## config.mk

```make
export PLATFORM = ihp-sg13g2
export DESIGN_NAME = collatz_sweep_ctrl_flat
export DESIGN_NICKNAME = d
export VERILOG_FILES = /design/src/rtl/collatz_sweep_ctrl_if.sv /design/src/rtl/collatz_sweep_ctrl.sv /design/src/flat_wrapper.sv
export SDC_FILE = /design/constraint.sdc
export NUM_CORES = 1
export LEC_CHECK = 0
export BUFFER_PORTS_ARGS = -buffer_cell sg13g2_buf_2
export CORE_UTILIZATION = 38
export DETAILED_ROUTE_END_ITERATION = 8
export GPL_ROUTABILITY_DRIVEN = 0
export GPL_TIMING_DRIVEN = 0
export PLACE_DENSITY = 0.58
export RECOVER_POWER = 25
export SLEW_MARGIN = 20
export SYNTH_ARGS = -nofsm -noshare
export SYNTH_HDL_FRONTEND = slang
export SYNTH_SLANG_ARGS = --single-unit
```

## constraint.sdc

```tcl
create_clock -name clk -period 3.7 [get_ports clk]
set_input_delay 0.185 -clock clk [delete_from_list [all_inputs] [get_ports clk]]
set_output_delay 0.185 -clock clk [all_outputs]
set_load 0.05 [all_outputs]
```

## src/rtl/collatz_sweep_ctrl_if.sv

```systemverilog
// Job handshake between the sweep sequencer (master) and the shared Collatz engine (slave).
// One-cycle core_start launches core_n; core_count is read when core_busy falls.
interface collatz_sweep_ctrl_if #(
  parameter int W  = 8,
  parameter int CW = 8
);
  logic          core_start;
  logic [W-1:0]  core_n;
  logic          core_busy;
  logic [CW-1:0] core_count;

  modport master (output core_start, core_n, input core_busy, core_count);
  modport slave  (input core_start, core_n, output core_busy, core_count);
endinterface

```

## src/rtl/collatz_sweep_ctrl.sv

```systemverilog
// Sweeps n = range_lo..range_hi through one Collatz engine and keeps the n with the longest trajectory.
// Go to done takes 5 + engine-cycles for a single n; abort returns to IDLE without done.
module collatz_sweep_ctrl #(
  parameter int W       = 8,
  parameter int CW      = 8,
  parameter int TIMEOUT = 4
) (
  input  logic                 clk,
  input  logic                 rst_n,
  input  logic                 go,
  input  logic                 abort,
  input  logic [W-1:0]         range_lo,
  input  logic [W-1:0]         range_hi,
  collatz_sweep_ctrl_if.master core,
  output logic                 busy,
  output logic                 done,
  output logic                 err,
  output logic [W-1:0]         best_n,
  output logic [CW-1:0]        best_count,
  output logic [W-1:0]         jobs_done
);
  localparam int TW = $clog2(TIMEOUT + 1);

  typedef enum logic [2:0] {
    S_IDLE, S_CHECK, S_ISSUE, S_WAIT_B, S_WAIT_D, S_NEXT, S_FIN
  } state_t;

  state_t        state, state_nx;
  logic [W-1:0]  hi;
  logic [W:0]    cur;
  logic [TW-1:0] tcnt;
  logic          accept;
  logic          tmo;

  assign accept = go && !abort;
  assign tmo    = (tcnt == TW'(TIMEOUT - 1));

  always_ff @(posedge clk or negedge rst_n) begin
    if (!rst_n) state <= S_IDLE;
    else        state <= state_nx;
  end

  always_comb begin
    state_nx = state;
    case (state)
      S_IDLE:   if (accept) state_nx = (range_lo > range_hi) ? S_FIN : S_CHECK;
      // Hold off a launch while an abandoned job from an aborted sweep is still running.
      S_CHECK:  if (cur < (W+1)'(2)) state_nx = S_NEXT;
                else if (!core.core_busy) state_nx = S_ISSUE;
      S_ISSUE:  state_nx = S_WAIT_B;
      S_WAIT_B: if (core.core_busy) state_nx = S_WAIT_D;
                else if (tmo) state_nx = S_FIN;
      S_WAIT_D: if (!core.core_busy) state_nx = S_NEXT;
      S_NEXT:   state_nx = (cur[W-1:0] == hi) ? S_FIN : S_CHECK;
      S_FIN:    state_nx = S_IDLE;
      default:  state_nx = S_IDLE;
    endcase
    if (abort && state != S_IDLE) state_nx = S_IDLE;
  end

  always_ff @(posedge clk or negedge rst_n) begin
    if (!rst_n) begin
      hi         <= '0;
      cur        <= '0;
      tcnt       <= '0;
      err        <= 1'b0;
      best_n     <= '0;
      best_count <= '0;
      jobs_done  <= '0;
    end else begin
      case (state)
        S_IDLE: if (accept) begin
          hi         <= range_hi;
          cur        <= {1'b0, range_lo};
          err        <= 1'b0;
          best_n     <= '0;
          best_count <= '0;
          jobs_done  <= '0;
        end
        S_ISSUE: tcnt <= '0;
        S_WAIT_B: if (!abort && !core.core_busy) begin
          if (tmo) err <= 1'b1;
          else     tcnt <= tcnt + 1'b1;
        end
        // Strictly greater: on a tie the earlier (smaller) n is kept.
        S_WAIT_D: if (!abort && !core.core_busy && core.core_count > best_count) begin
          best_count <= core.core_count;
          best_n     <= cur[W-1:0];
        end
        // Compare against hi before incrementing so hi = 2^W-1 never wraps.
        S_NEXT: if (!abort) begin
          jobs_done <= jobs_done + 1'b1;
          if (cur[W-1:0] != hi) cur <= cur + 1'b1;
        end
        default: ;
      endcase
    end
  end

  assign busy            = (state != S_IDLE);
  assign done            = (state == S_FIN);
  assign core.core_start = (state == S_ISSUE);
  assign core.core_n     = cur[W-1:0];
endmodule

```

## src/flat_wrapper.sv

```systemverilog
// flat-port wrapper written by rule: the top's interface ports become plain ports
module collatz_sweep_ctrl_flat 
#(
  parameter int W       = 8,
  parameter int CW      = 8,
  parameter int TIMEOUT = 4
)
  (clk, rst_n, go, abort, range_lo, range_hi, busy, done, err, best_n, best_count, jobs_done, core_core_start, core_core_n, core_core_busy, core_core_count);
  collatz_sweep_ctrl_if #(.W(W), .CW(CW)) core_i ();
  input  logic clk;
  input  logic rst_n;
  input  logic go;
  input  logic abort;
  input  logic [W-1:0] range_lo;
  input  logic [W-1:0] range_hi;
  output logic busy;
  output logic done;
  output logic err;
  output logic [W-1:0] best_n;
  output logic [CW-1:0] best_count;
  output logic [W-1:0] jobs_done;
  output wire logic [$bits(core_i.core_start)-1:0] core_core_start;
  output wire logic [$bits(core_i.core_n)-1:0] core_core_n;
  input wire logic [$bits(core_i.core_busy)-1:0] core_core_busy;
  input wire logic [$bits(core_i.core_count)-1:0] core_core_count;
  assign core_core_start = core_i.core_start;
  assign core_core_n = core_i.core_n;
  assign core_i.core_busy = core_core_busy;
  assign core_i.core_count = core_core_count;
  collatz_sweep_ctrl #(.W(W), .CW(CW), .TIMEOUT(TIMEOUT)) u_core (.clk(clk), .rst_n(rst_n), .go(go), .abort(abort), .range_lo(range_lo), .range_hi(range_hi), .core(core_i), .busy(busy), .done(done), .err(err), .best_n(best_n), .best_count(best_count), .jobs_done(jobs_done));
endmodule
```

## ihp-sg13g2_excerpts/config.mk

```make
# From ihp-sg13g2/config.mk (excerpt)
# The design's config.mk overrides what is set with ?=.
export DONT_USE_CELLS += \
sg13g2_lgcp_1 \
sg13g2_sighold \
sg13g2_slgcp_1 \
sg13g2_dfrbp_2
export IO_PLACER_V ?= Metal2
export IO_PLACER_H ?= Metal3
export CORE_MARGIN ?= 17.5
export PLACE_DENSITY ?= 0.65
export MIN_ROUTING_LAYER    ?= Metal2
export MAX_ROUTING_LAYER    ?= Metal5
```

## ihp-sg13g2_excerpts/tech.lef

```lef
# From ihp-sg13g2/lef/sg13g2_tech.lef (excerpt)
LAYER Metal2
  TYPE ROUTING ;
  DIRECTION VERTICAL ;
  PITCH 0.48 ;
  WIDTH 0.20 ;
END Metal2
LAYER Metal3
  TYPE ROUTING ;
  DIRECTION HORIZONTAL ;
  PITCH 0.42 ;
  WIDTH 0.20 ;
END Metal3
LAYER Metal4
  TYPE ROUTING ;
  DIRECTION VERTICAL ;
  PITCH 0.48 ;
  WIDTH 0.20 ;
END Metal4
LAYER Metal5
  TYPE ROUTING ;
  DIRECTION HORIZONTAL ;
  PITCH 0.42 ;
  WIDTH 0.20 ;
END Metal5
# From ihp-sg13g2/lef/sg13g2_stdcell.lef (excerpt)
SITE CoreSite
  CLASS CORE ;
  SIZE 0.48 BY 3.78 ;
END CoreSite
```

## ihp-sg13g2_excerpts/setRC.tcl

```tcl
# From ihp-sg13g2/setRC.tcl (excerpt)
# Resistance in kohm and capacitance in pF, per um of wire. Final timing uses extracted values instead.
set_layer_rc -layer Metal2 -resistance 2.53519E-03 -capacitance 1.69121E-04
set_layer_rc -layer Metal3 -resistance 1.54329E-03 -capacitance 1.82832E-04
set_layer_rc -layer Metal4 -resistance 6.31424E-04 -capacitance 1.66454E-04
set_layer_rc -layer Metal5 -resistance 6.84051E-04 -capacitance 8.57431E-05
set_wire_rc -signal -resistance 2.07259E-03 -capacitance 1.73072E-04
set_wire_rc -clock -resistance 2.48603E-03 -capacitance 1.44812E-04
```

## ihp-sg13g2_excerpts/cells.lib

```liberty
/* Parts of the Liberty data used for synthesis and timing (excerpt, values as in the source). It
   holds, for a selection of cell families, the type with the most instances after synthesis. It
   also covers part of the worst setup path after layout. Delay tables are given for some arcs of
   that path. Everything else is left out. */
/* ihp-sg13g2/lib/sg13g2_stdcell_typ_1p20V_25C.lib */
library (sg13g2_stdcell_typ_1p20V_25C) {
  delay_model : table_lookup;
  capacitive_load_unit (1,pf);
  leakage_power_unit : "1pW";
  time_unit : "1ns";
  voltage_unit : "1V";
  nom_temperature : 25;
  nom_voltage : 1.2;
  operating_conditions (sg13g2_stdcell_typ_1p20V_25C) {
    process : 1;
    temperature : 25;
    voltage : 1.2;
  }
  lu_table_template (TIMING_DELAY_7x7ds1) {
    variable_1 : input_net_transition;
    variable_2 : total_output_net_capacitance;
  }
  cell (sg13g2_and2_1) {
    area : 9.072;
    cell_leakage_power : 137.61;
    pin (X) {
      direction : "output";
      function : "(A*B)";
    }
    pin (A) {
      direction : "input";
      capacitance : 0.00254256;
    }
    pin (B) {
      direction : "input";
      capacitance : 0.00253612;
    }
  }
  cell (sg13g2_buf_16) {
    area : 45.36;
    pin (X) {
      direction : "output";
      function : "A";
      timing () {
        related_pin : "A";
        timing_sense : positive_unate;
        timing_type : combinational;
        cell_fall (TIMING_DELAY_7x7ds1) {
          index_1 ("0.0186, 0.0966, 0.174, 0.3294, 0.6408, 1.263, 2.5074");
          index_2 ("0.001, 0.3744, 0.624, 1.0368, 1.728, 2.88, 4.8");
          values ( \
            "0.0631229, 0.12956, 0.165312, 0.223308, 0.320019, 0.480939, 0.749005", \
            "0.100157, 0.167888, 0.203552, 0.261638, 0.358405, 0.519348, 0.78702", \
            "0.124746, 0.194519, 0.230303, 0.288416, 0.385101, 0.546034, 0.813954", \
            "0.160312, 0.234926, 0.270804, 0.328902, 0.425571, 0.586231, 0.854067", \
            "0.208986, 0.292811, 0.329244, 0.386726, 0.482565, 0.643289, 0.910704", \
            "0.26891, 0.367907, 0.406347, 0.464199, 0.560185, 0.719694, 0.985989", \
            "0.346639, 0.465055, 0.50836, 0.569306, 0.66554, 0.826143, 1.0922" \
          );
        }
      }
    }
    pin (A) {
      direction : "input";
      capacitance : 0.0170499;
    }
  }
  cell (sg13g2_dfrbpq_1) {
    area : 48.9888;
    cell_leakage_power : 510.516;
    pin (Q) {
      direction : "output";
      function : "IQ";
    }
    pin (CLK) {
      direction : "input";
      capacitance : 0.00276968;
    }
    pin (D) {
      direction : "input";
      capacitance : 0.00141962;
    }
    pin (RESET_B) {
      direction : "input";
      capacitance : 0.00508666;
    }
    ff (IQ,IQN) {
      clear : "RESET_B'";
      clocked_on : "CLK";
      next_state : "D";
    }
  }
  cell (sg13g2_mux2_1) {
    area : 18.144;
    cell_leakage_power : 246.339;
    pin (X) {
      direction : "output";
      function : "(!S*A0)+(S*A1)";
    }
    pin (A0) {
      direction : "input";
      capacitance : 0.00278055;
    }
    pin (A1) {
      direction : "input";
      capacitance : 0.00288461;
    }
    pin (S) {
      direction : "input";
      capacitance : 0.00505031;
    }
  }
  cell (sg13g2_nor2_1) {
    area : 7.2576;
    pin (Y) {
      direction : "output";
      function : "!(A+B)";
      timing () {
        related_pin : "B";
        timing_sense : negative_unate;
        timing_type : combinational;
        cell_rise (TIMING_DELAY_7x7ds1) {
          index_1 ("0.0186, 0.0966, 0.174, 0.3294, 0.6408, 1.263, 2.5074");
          index_2 ("0.001, 0.0234, 0.039, 0.0648, 0.108, 0.18, 0.3");
          values ( \
            "0.0354437, 0.167884, 0.257977, 0.406183, 0.654438, 1.06774, 1.75696", \
            "0.0583183, 0.203188, 0.293381, 0.442158, 0.690831, 1.10461, 1.79402", \
            "0.0706742, 0.236449, 0.327929, 0.476635, 0.725244, 1.14, 1.82824", \
            "0.0875366, 0.294866, 0.395804, 0.54924, 0.798443, 1.21217, 1.90141", \
            "0.110238, 0.382659, 0.507416, 0.682432, 0.944948, 1.36212, 2.05097", \
            "0.139966, 0.503209, 0.664244, 0.885028, 1.19355, 1.64636, 2.34522", \
            "0.178398, 0.659607, 0.878351, 1.16965, 1.5666, 2.11326, 2.89652" \
          );
        }
      }
    }
    pin (A) {
      direction : "input";
      capacitance : 0.00304068;
    }
    pin (B) {
      direction : "input";
      capacitance : 0.00291906;
    }
  }
  cell (sg13g2_o21ai_1) {
    area : 9.072;
    cell_leakage_power : 126.64;
    pin (Y) {
      direction : "output";
      function : "!((A1+A2)*B1)";
    }
    pin (A1) {
      direction : "input";
      capacitance : 0.00337155;
    }
    pin (A2) {
      direction : "input";
      capacitance : 0.0033406;
    }
    pin (B1) {
      direction : "input";
      capacitance : 0.00320963;
    }
  }
}
```

=== After elaboration in Yosys (flattened, before gate mapping) ===
Index checks and enable logic that the tools add are counted.

* Bits of input ports: 29
* Output and inout bits: 36
* Flip-flop bits (word level): 48
* Word-level logic and storage cells: 81

* Equal/unequal tests: 20
* Add/sub/neg operators: 3
* Mux-type cells: 28
* Reductions and logical operators: 19
* Order comparisons: 3

{| class="wikitable"
|+ Operator list
! cell !! number
|-
| one-hot mux 8 bit (2 select lines) || 3
|-
| 2-to-1 mux 3 bit || 11
|-
| 2-to-1 mux 8 bit || 4
|-
| 2-to-1 mux 9 bit || 3
|-
| one-hot mux 3 bit (6 select lines) || 1
|-
| one-hot mux 9 bit (2 select lines) || 1
|-
| > comparator 8 bit || 2
|-
| AND reduction 4 bit || 3
|-
| inequality test 2 x 1 -> 1 bit, second input constant || 5
|-
| adder 9 x 1 -> 9 bit, second input constant || 1
|-
| equality test 3 x 2 -> 1 bit, second input constant || 3
|-
| equality test 3 bit, second input constant || 3
|-
| less-than comparator 9 x 2 -> 1 bit, second input constant || 1
|-
| AND reduction 3 bit || 3
|-
| adder 8 x 1 -> 8 bit, second input constant || 1
|-
| equality test 8 bit || 1
|-
| inequality test 4 x 2 -> 1 bit, second input constant || 2
|-
| inequality test 8 bit || 1
|-
| nonzero test 2 bit || 4
|-
| one-hot mux 3 bit (2 select lines) || 1
|-
| logical AND 1 bit || 4
|-
| inequality test 2 bit, second input constant || 2
|-
| adder 3 x 1 -> 3 bit, second input constant || 1
|-
| equality test 3 x 1 -> 1 bit, second input constant || 1
|-
| other kinds (8) || 11
|}

=== Longest topological paths before layout ===
* Depth in word-level cells: 5
* Depth in mapped cells: 8
* Mapped depth without buffers: 6

=== Least setup slack after synthesis ===
No wires, ideal clock.

* Kind: register to register
* From: reg u_core.best_count[4]
* To: reg u_core.best_count[1]
* Stages on the path, launching flop included: 9
* Data arrival time: 1.263 ns
* Buffers on the path: 2
* Data required time: 3.578 ns
* Setup slack: 2.315 ns
* Period minus slack after synthesis: 1.385 ns
* Path through: dfrbpq_1 nand2b_1 nand2_1 a221oi_1 o21ai_1 o21ai_1 buf_4 buf_16 mux2_1

* Cells in the longest elaborated chain, start to end: 4

{| class="wikitable"
|+ RTL lines
! item !! RTL line !! RTL
|-
| from (decl) || collatz_sweep_ctrl.sv:19 || <nowiki>output logic [CW-1:0] best_count,</nowiki>
|-
| from (signal assigned) || collatz_sweep_ctrl.sv:87 || <nowiki>best_count <= core.core_count;</nowiki>
|-
| > comparator 8 bit || collatz_sweep_ctrl.sv:86 || <nowiki>S_WAIT_D: if (!abort && !core.core_busy && core.core_count > best_count) begin</nowiki>
|-
| logical AND 1 bit || collatz_sweep_ctrl.sv:86 ||
|-
| inequality test 2 x 1 -> 1 bit (no line) || -- ||
|-
| AND reduction 3 bit (no line) || -- ||
|}

Every way passes these cells.
A chain may end at the register's enable or synchronous reset.

=== Final worst setup path ===
* From: reg u_core.state[1]
* To: reg u_core.best_n[6]

* Cells in the longest elaborated chain, start to end: 3

{| class="wikitable"
|+ RTL lines
! item !! RTL line !! RTL
|-
| from (decl) || collatz_sweep_ctrl.sv:28 || <nowiki>state_t state, state_nx;</nowiki>
|-
| from (signal assigned) || collatz_sweep_ctrl.sv:40 || <nowiki>else state <= state_nx;</nowiki>
|-
| equality test 3 bit or logical NOT 3 bit (tied branches) || collatz_sweep_ctrl.sv:71 || <nowiki>case (state)</nowiki>
|-
| inequality test 2 x 1 -> 1 bit (no line) or nonzero test 2 bit (tied branches) || -- ||
|-
| AND reduction 3 bit (no line) || -- ||
|-
| to (signal assigned) || collatz_sweep_ctrl.sv:88 || <nowiki>best_n <= cur[W-1:0];</nowiki>
|-
| to (decl) || collatz_sweep_ctrl.sv:18 || <nowiki>output logic [W-1:0] best_n,</nowiki>
|}

Several ways; a longest one is shown, not always the timed one.

=== The excerpt's cells in the synthesized netlist ===
{| class="wikitable"
|+ Instances and area
! cell !! number !! area of all instances (µm²)
|-
| dfrbpq_1 || 48 || 2351.5
|-
| and2_1 || 32 || 290.3
|-
| mux2_1 || 26 || 471.7
|-
| o21ai_1 || 26 || 235.9
|-
| nor2_1 || 23 || 166.9
|-
| buf_16 || 1 || 45.4
|-
| types not in the excerpt (30) || 202 || 2064.4
|-
| total || 358 || 5626.1
|}

=== Cell delays on the worst setup path of the routed design ===
Loads are pin plus wire capacitance. Wire resistance can move a delay away from a plain table lookup.

* Kind: register to register
* Launch clock arrival: 0.2301 ns

{| class="wikitable"
|+ Arcs
! cell !! pins !! edges !! input wire delay (ns) !! input slew (ns) !! load capacitance (pF) !! cell delay (ns)
|-
| dfrbpq_1 || CLK->Q || rise->fall || 0.0000 || 0.0500 || 0.0143 || 0.2020
|-
| buf_8 || A->X || fall->fall || 0.0001 || 0.0521 || 0.0148 || 0.0839
|-
| buf_1 || A->X || fall->fall || 0.0001 || 0.0222 || 0.0372 || 0.1402
|-
| nor2_1 || B->Y || fall->rise || 0.0004 || 0.1203 || 0.0157 || 0.1612
|-
| nand3_1 || B->Y || rise->fall || 0.0001 || 0.1547 || 0.0119 || 0.1674
|-
| a21oi_1 || B1->Y || fall->rise || 0.0003 || 0.1336 || 0.0120 || 0.1528
|-
| o21ai_1 || B1->Y || rise->fall || 0.0001 || 0.1344 || 0.0046 || 0.0765
|-
| buf_4 || A->X || fall->fall || 0.0000 || 0.0569 || 0.0528 || 0.1166
|-
| buf_16 || A->X || fall->fall || 0.0008 || 0.0546 || 0.0208 || 0.0837
|-
| buf_1 || A->X || fall->fall || 0.0003 || 0.0211 || 0.0545 || 0.1780
|-
| mux2_1 || S->X || fall->rise || 0.0010 || 0.1727 || 0.0031 || 0.1757
|}

* Data arrival time: 1.7713 ns
* Data required time: 3.8113 ns
* Setup slack: 2.0400 ns

==> impl_metrics.toml <==
[finish]
area_growth_syn_to_layout_pct = 15.19
antennaDiodeCount = 0
final_cell_mix = "buf_2 (65), dfrbpq_1 (48), buf_1 (36), and2_1 (32)"
layout_commonest_cell = "buf_2"
nFillCells = 890
fin_nets = 482
drive_gt1_share_pct = 19.96

[global_route]
grtUsageTotal_pct = 6.607
grt_pass1_wl_mm = 18.51
grt_pass1_vias = 2871
grt_max_degree = 9
overflow = 0
antenna_found_initial = 0

[hold_path]
min_path_type = "input port to register"

[yosys]
syn_nets = 387
netlist_area_um2 = 5626
avgSynthCellArea_um2 = 15.72
synth-seq-area-share_pct = 41.80
synth_top_flop_cell = "dfrbpq_1"
syn_inst = 358
ys_seq_elements = 48
synth_cell_types = 36
ys_warn_count = 1

[cts]
numCtsBuffers = 9
clkTransAtPathRegs_ns = 0.05
post-cts-setup-buffer-count = 0
cts_root_buf = "buf_4"
clockBufferDepth = 2
ctsHoldBuffers = 0
cts_htree_levels = 3
ctsResizeCount = 0
clkSinkCount = 48
cts_tree = "done"
clock_latency_ns = 0.23

[worst_setup_path]
r2r_slack_ns = 2.04
end_kind = "register"
critPathBufInv = 5
timing.rr.start = "u_core.state[1]$_DFFE_PN0P_"
path_depth = 10
critical_path.most_common_cell = "buf_1"
arrival_ns = 1.77
crit_required_ns = 3.81
slowest_delay_ns = 0.20
cp-endpoint = "u_core.best_n[6]$_DFFE_PN0P_"
reg2reg_depth = 10
crit_chain = "buf_8, buf_1, nor2_1, nand3_1, a21oi_1, o21ai_1, buf_4, buf_16, buf_1, mux2_1"
cpMaxStageDelayCell = "dfrbpq_1"
regToRegEndpoint = "u_core.best_n[6]$_DFFE_PN0P_"
crit_family = "buffers and inverters"
crit_path_start = "u_core.state[1]$_DFFE_PN0P_"
path_max_fanout = 8
worstSetupPathType = "register to register"
crit_path_start_kind = "register"

[flow_run]
maxCapViolCount = 0

[power]
power-per-cell-area_nw_per_um2 = 279.5
ir_drop_mv = 3.502
p_leak_nw = 506.4

[sta]
min_period_ns = 1.660
hold_slack_ns = 0.1579
slew_headroom_pct = 89.39
slew_violations = 0
drv_fanout = 0
setup_violations = 0
skew_ns = 0.006475
finalCritPeriodShare_pct = 44.87
tns_ns = 0
timing.fmax_mhz = 602.4
tightest_slew_ns = 0.2661
hold_viol_final = 0
rsz0062_at_grt = "false"

[detailed_routing]
ant_nets = 0
dr_wl_metal4_um = 209
topRoutingLayerUsed = "Metal4"
wl_mm = 11.55
viasPerCell = 6.038
wl_metal3_mm = 5.522
dr.pass1.iters = 4
detail_route.wl_per_cell_um = 25.60
dr_total_vias = 2723
drt_iter0_markers = 179
drc_errors = 0
wl_metal2_mm = 5.815

[placed_design]
dp_hpwl_mm = 9.273
port_buffers = 63

[floorplanning]
start_util_pct = 39.70
tapcell.inserted = 0
dieArea_um2 = 24550
rows = 31
dieHeight_um = 156.7
die-width_um = 156.7
ios = 65
core_um2 = 14170

[status]
status = "complete, no violations"
==> layout make-up <==
type                            instances  area, um2  share of cell area (%)
Inverter                               20      110.7                   1.708
Clock buffer                            9      130.6                   2.016
Sequential cell                        48       2351                   36.28
Timing Repair Buffer                   84      723.9                   11.17
Buffer                                 22      248.6                   3.835
Multi-Input combinational cell        268       2916                   44.99
==> worst reg2reg max path: stages (launching register included) <==
cell,delay [ns]
dfrbpq_1,0.20
buf_8,0.08
buf_1,0.14
nor2_1,0.16
nand3_1,0.17
a21oi_1,0.15
o21ai_1,0.08
buf_4,0.12
buf_16,0.08
buf_1,0.18
mux2_1,0.18
==> cell families (layout without fill, tap and decap cells) <==
logic type / after synthesis / after routing / share of synthesized area, %
AND/OR/NAND/NOR: 155 / 155 / 25.86
AO/OA/AOI/OAI: 61 / 61 / 10.86
flip-flops: 48 / 48 / 41.80
buffers and inverters: 42 / 135 / 6.385
XOR/XNOR: 26 / 26 / 6.708
multiplexers: 26 / 26 / 8.385
==> metrics by stage <==
step | worst slack, ns | util, % | cell area (um2) | total power, mW | instances
global route | 1.912 | 45.72 | 6481 | 1.915 | 451
floorplan | 2.315 | - | 5626 | 1.425 | 358
detailed placement | 2.061 | 44.80 | 6350 | 1.628 | 442
global placement | 2.365 | 43.73 | 6198 | 1.600 | 421
finish | 2.040 | 45.72 | 6481 | 1.811 | 451
CTS | 2.034 | 45.72 | 6481 | 1.827 | 451
==> sequential cells by signal (all words and copies together), names as in the netlist <==
register / flops
u_core.cur: 9
u_core.err: 1
u_core.jobs_done: 8
u_core.hi: 8
u_core.best_count: 8
u_core.best_n: 8
u_core.state: 3
u_core.tcnt: 3
==> synthesized netlist by cell type (3+ instances only) <==
cell / number / area [um2]
or3_1: 3 / 38.10
xor2_1: 11 / 159.7
buf_1: 15 / 108.9
o21ai_1: 26 / 235.9
nor3_1: 5 / 45.36
nor4_1: 4 / 43.55
nor2_1: 23 / 166.9
a22oi_1: 10 / 108.5
a21oi_1: 17 / 154.2
nand2b_1: 15 / 136.1
nand3b_1: 5 / 63.50
xnor2_1: 15 / 217.7
a221oi_1: 4 / 58.06
or2_1: 5 / 45.36
nor2b_1: 11 / 99.79
nand4_1: 6 / 65.32
mux2_1: 26 / 471.7
dfrbpq_1: 48 / 2351
nand3_1: 17 / 154.2
nand2_1: 17 / 123.4
inv_1: 19 / 103.4
and2_1: 32 / 290.3
nor4_2: 3 / 65.32
==> metal layers <==
layer | global-route usage (%) | vias up
Metal1 | - | 1444
Metal2 | 15.89 | 1221
Metal3 | 11.04 | 58
Metal4 | 0 | 0
Metal5 | 0 | -
==> worst min-delay path by stage <==
stage / startpoint / endpoint / slack, ns / cells after the start
2_1_floorplan: u_core.tcnt[2]$_DFFE_PN0P_ / u_core.tcnt[2]$_DFFE_PN0P_ / 0.27 / 2
3_3_place_gp: u_core.err$_DFFE_PN0P_ / u_core.err$_DFFE_PN0P_ / 0.29 / 2
3_5_place_dp: u_core.err$_DFFE_PN0P_ / u_core.err$_DFFE_PN0P_ / 0.29 / 2
4_1_cts: range_lo[0] / u_core.cur[0]$_DFFE_PN0P_ / 0.15 / 3
5_1_grt: range_hi[0] / u_core.hi[0]$_DFFE_PN0P_ / 0.14 / 2
6_report: range_lo[0] / u_core.cur[0]$_DFFE_PN0P_ / 0.16 / 3
==> where the power goes <==
| group | switching (mW) | internal, mW |
|---|---|---|
| clock network | 0.109 | 0.0895 |
| registers | 0.0902 | 0.881 |
| logic | 0.379 | 0.261 |
(Power assumes the default switching activity.)
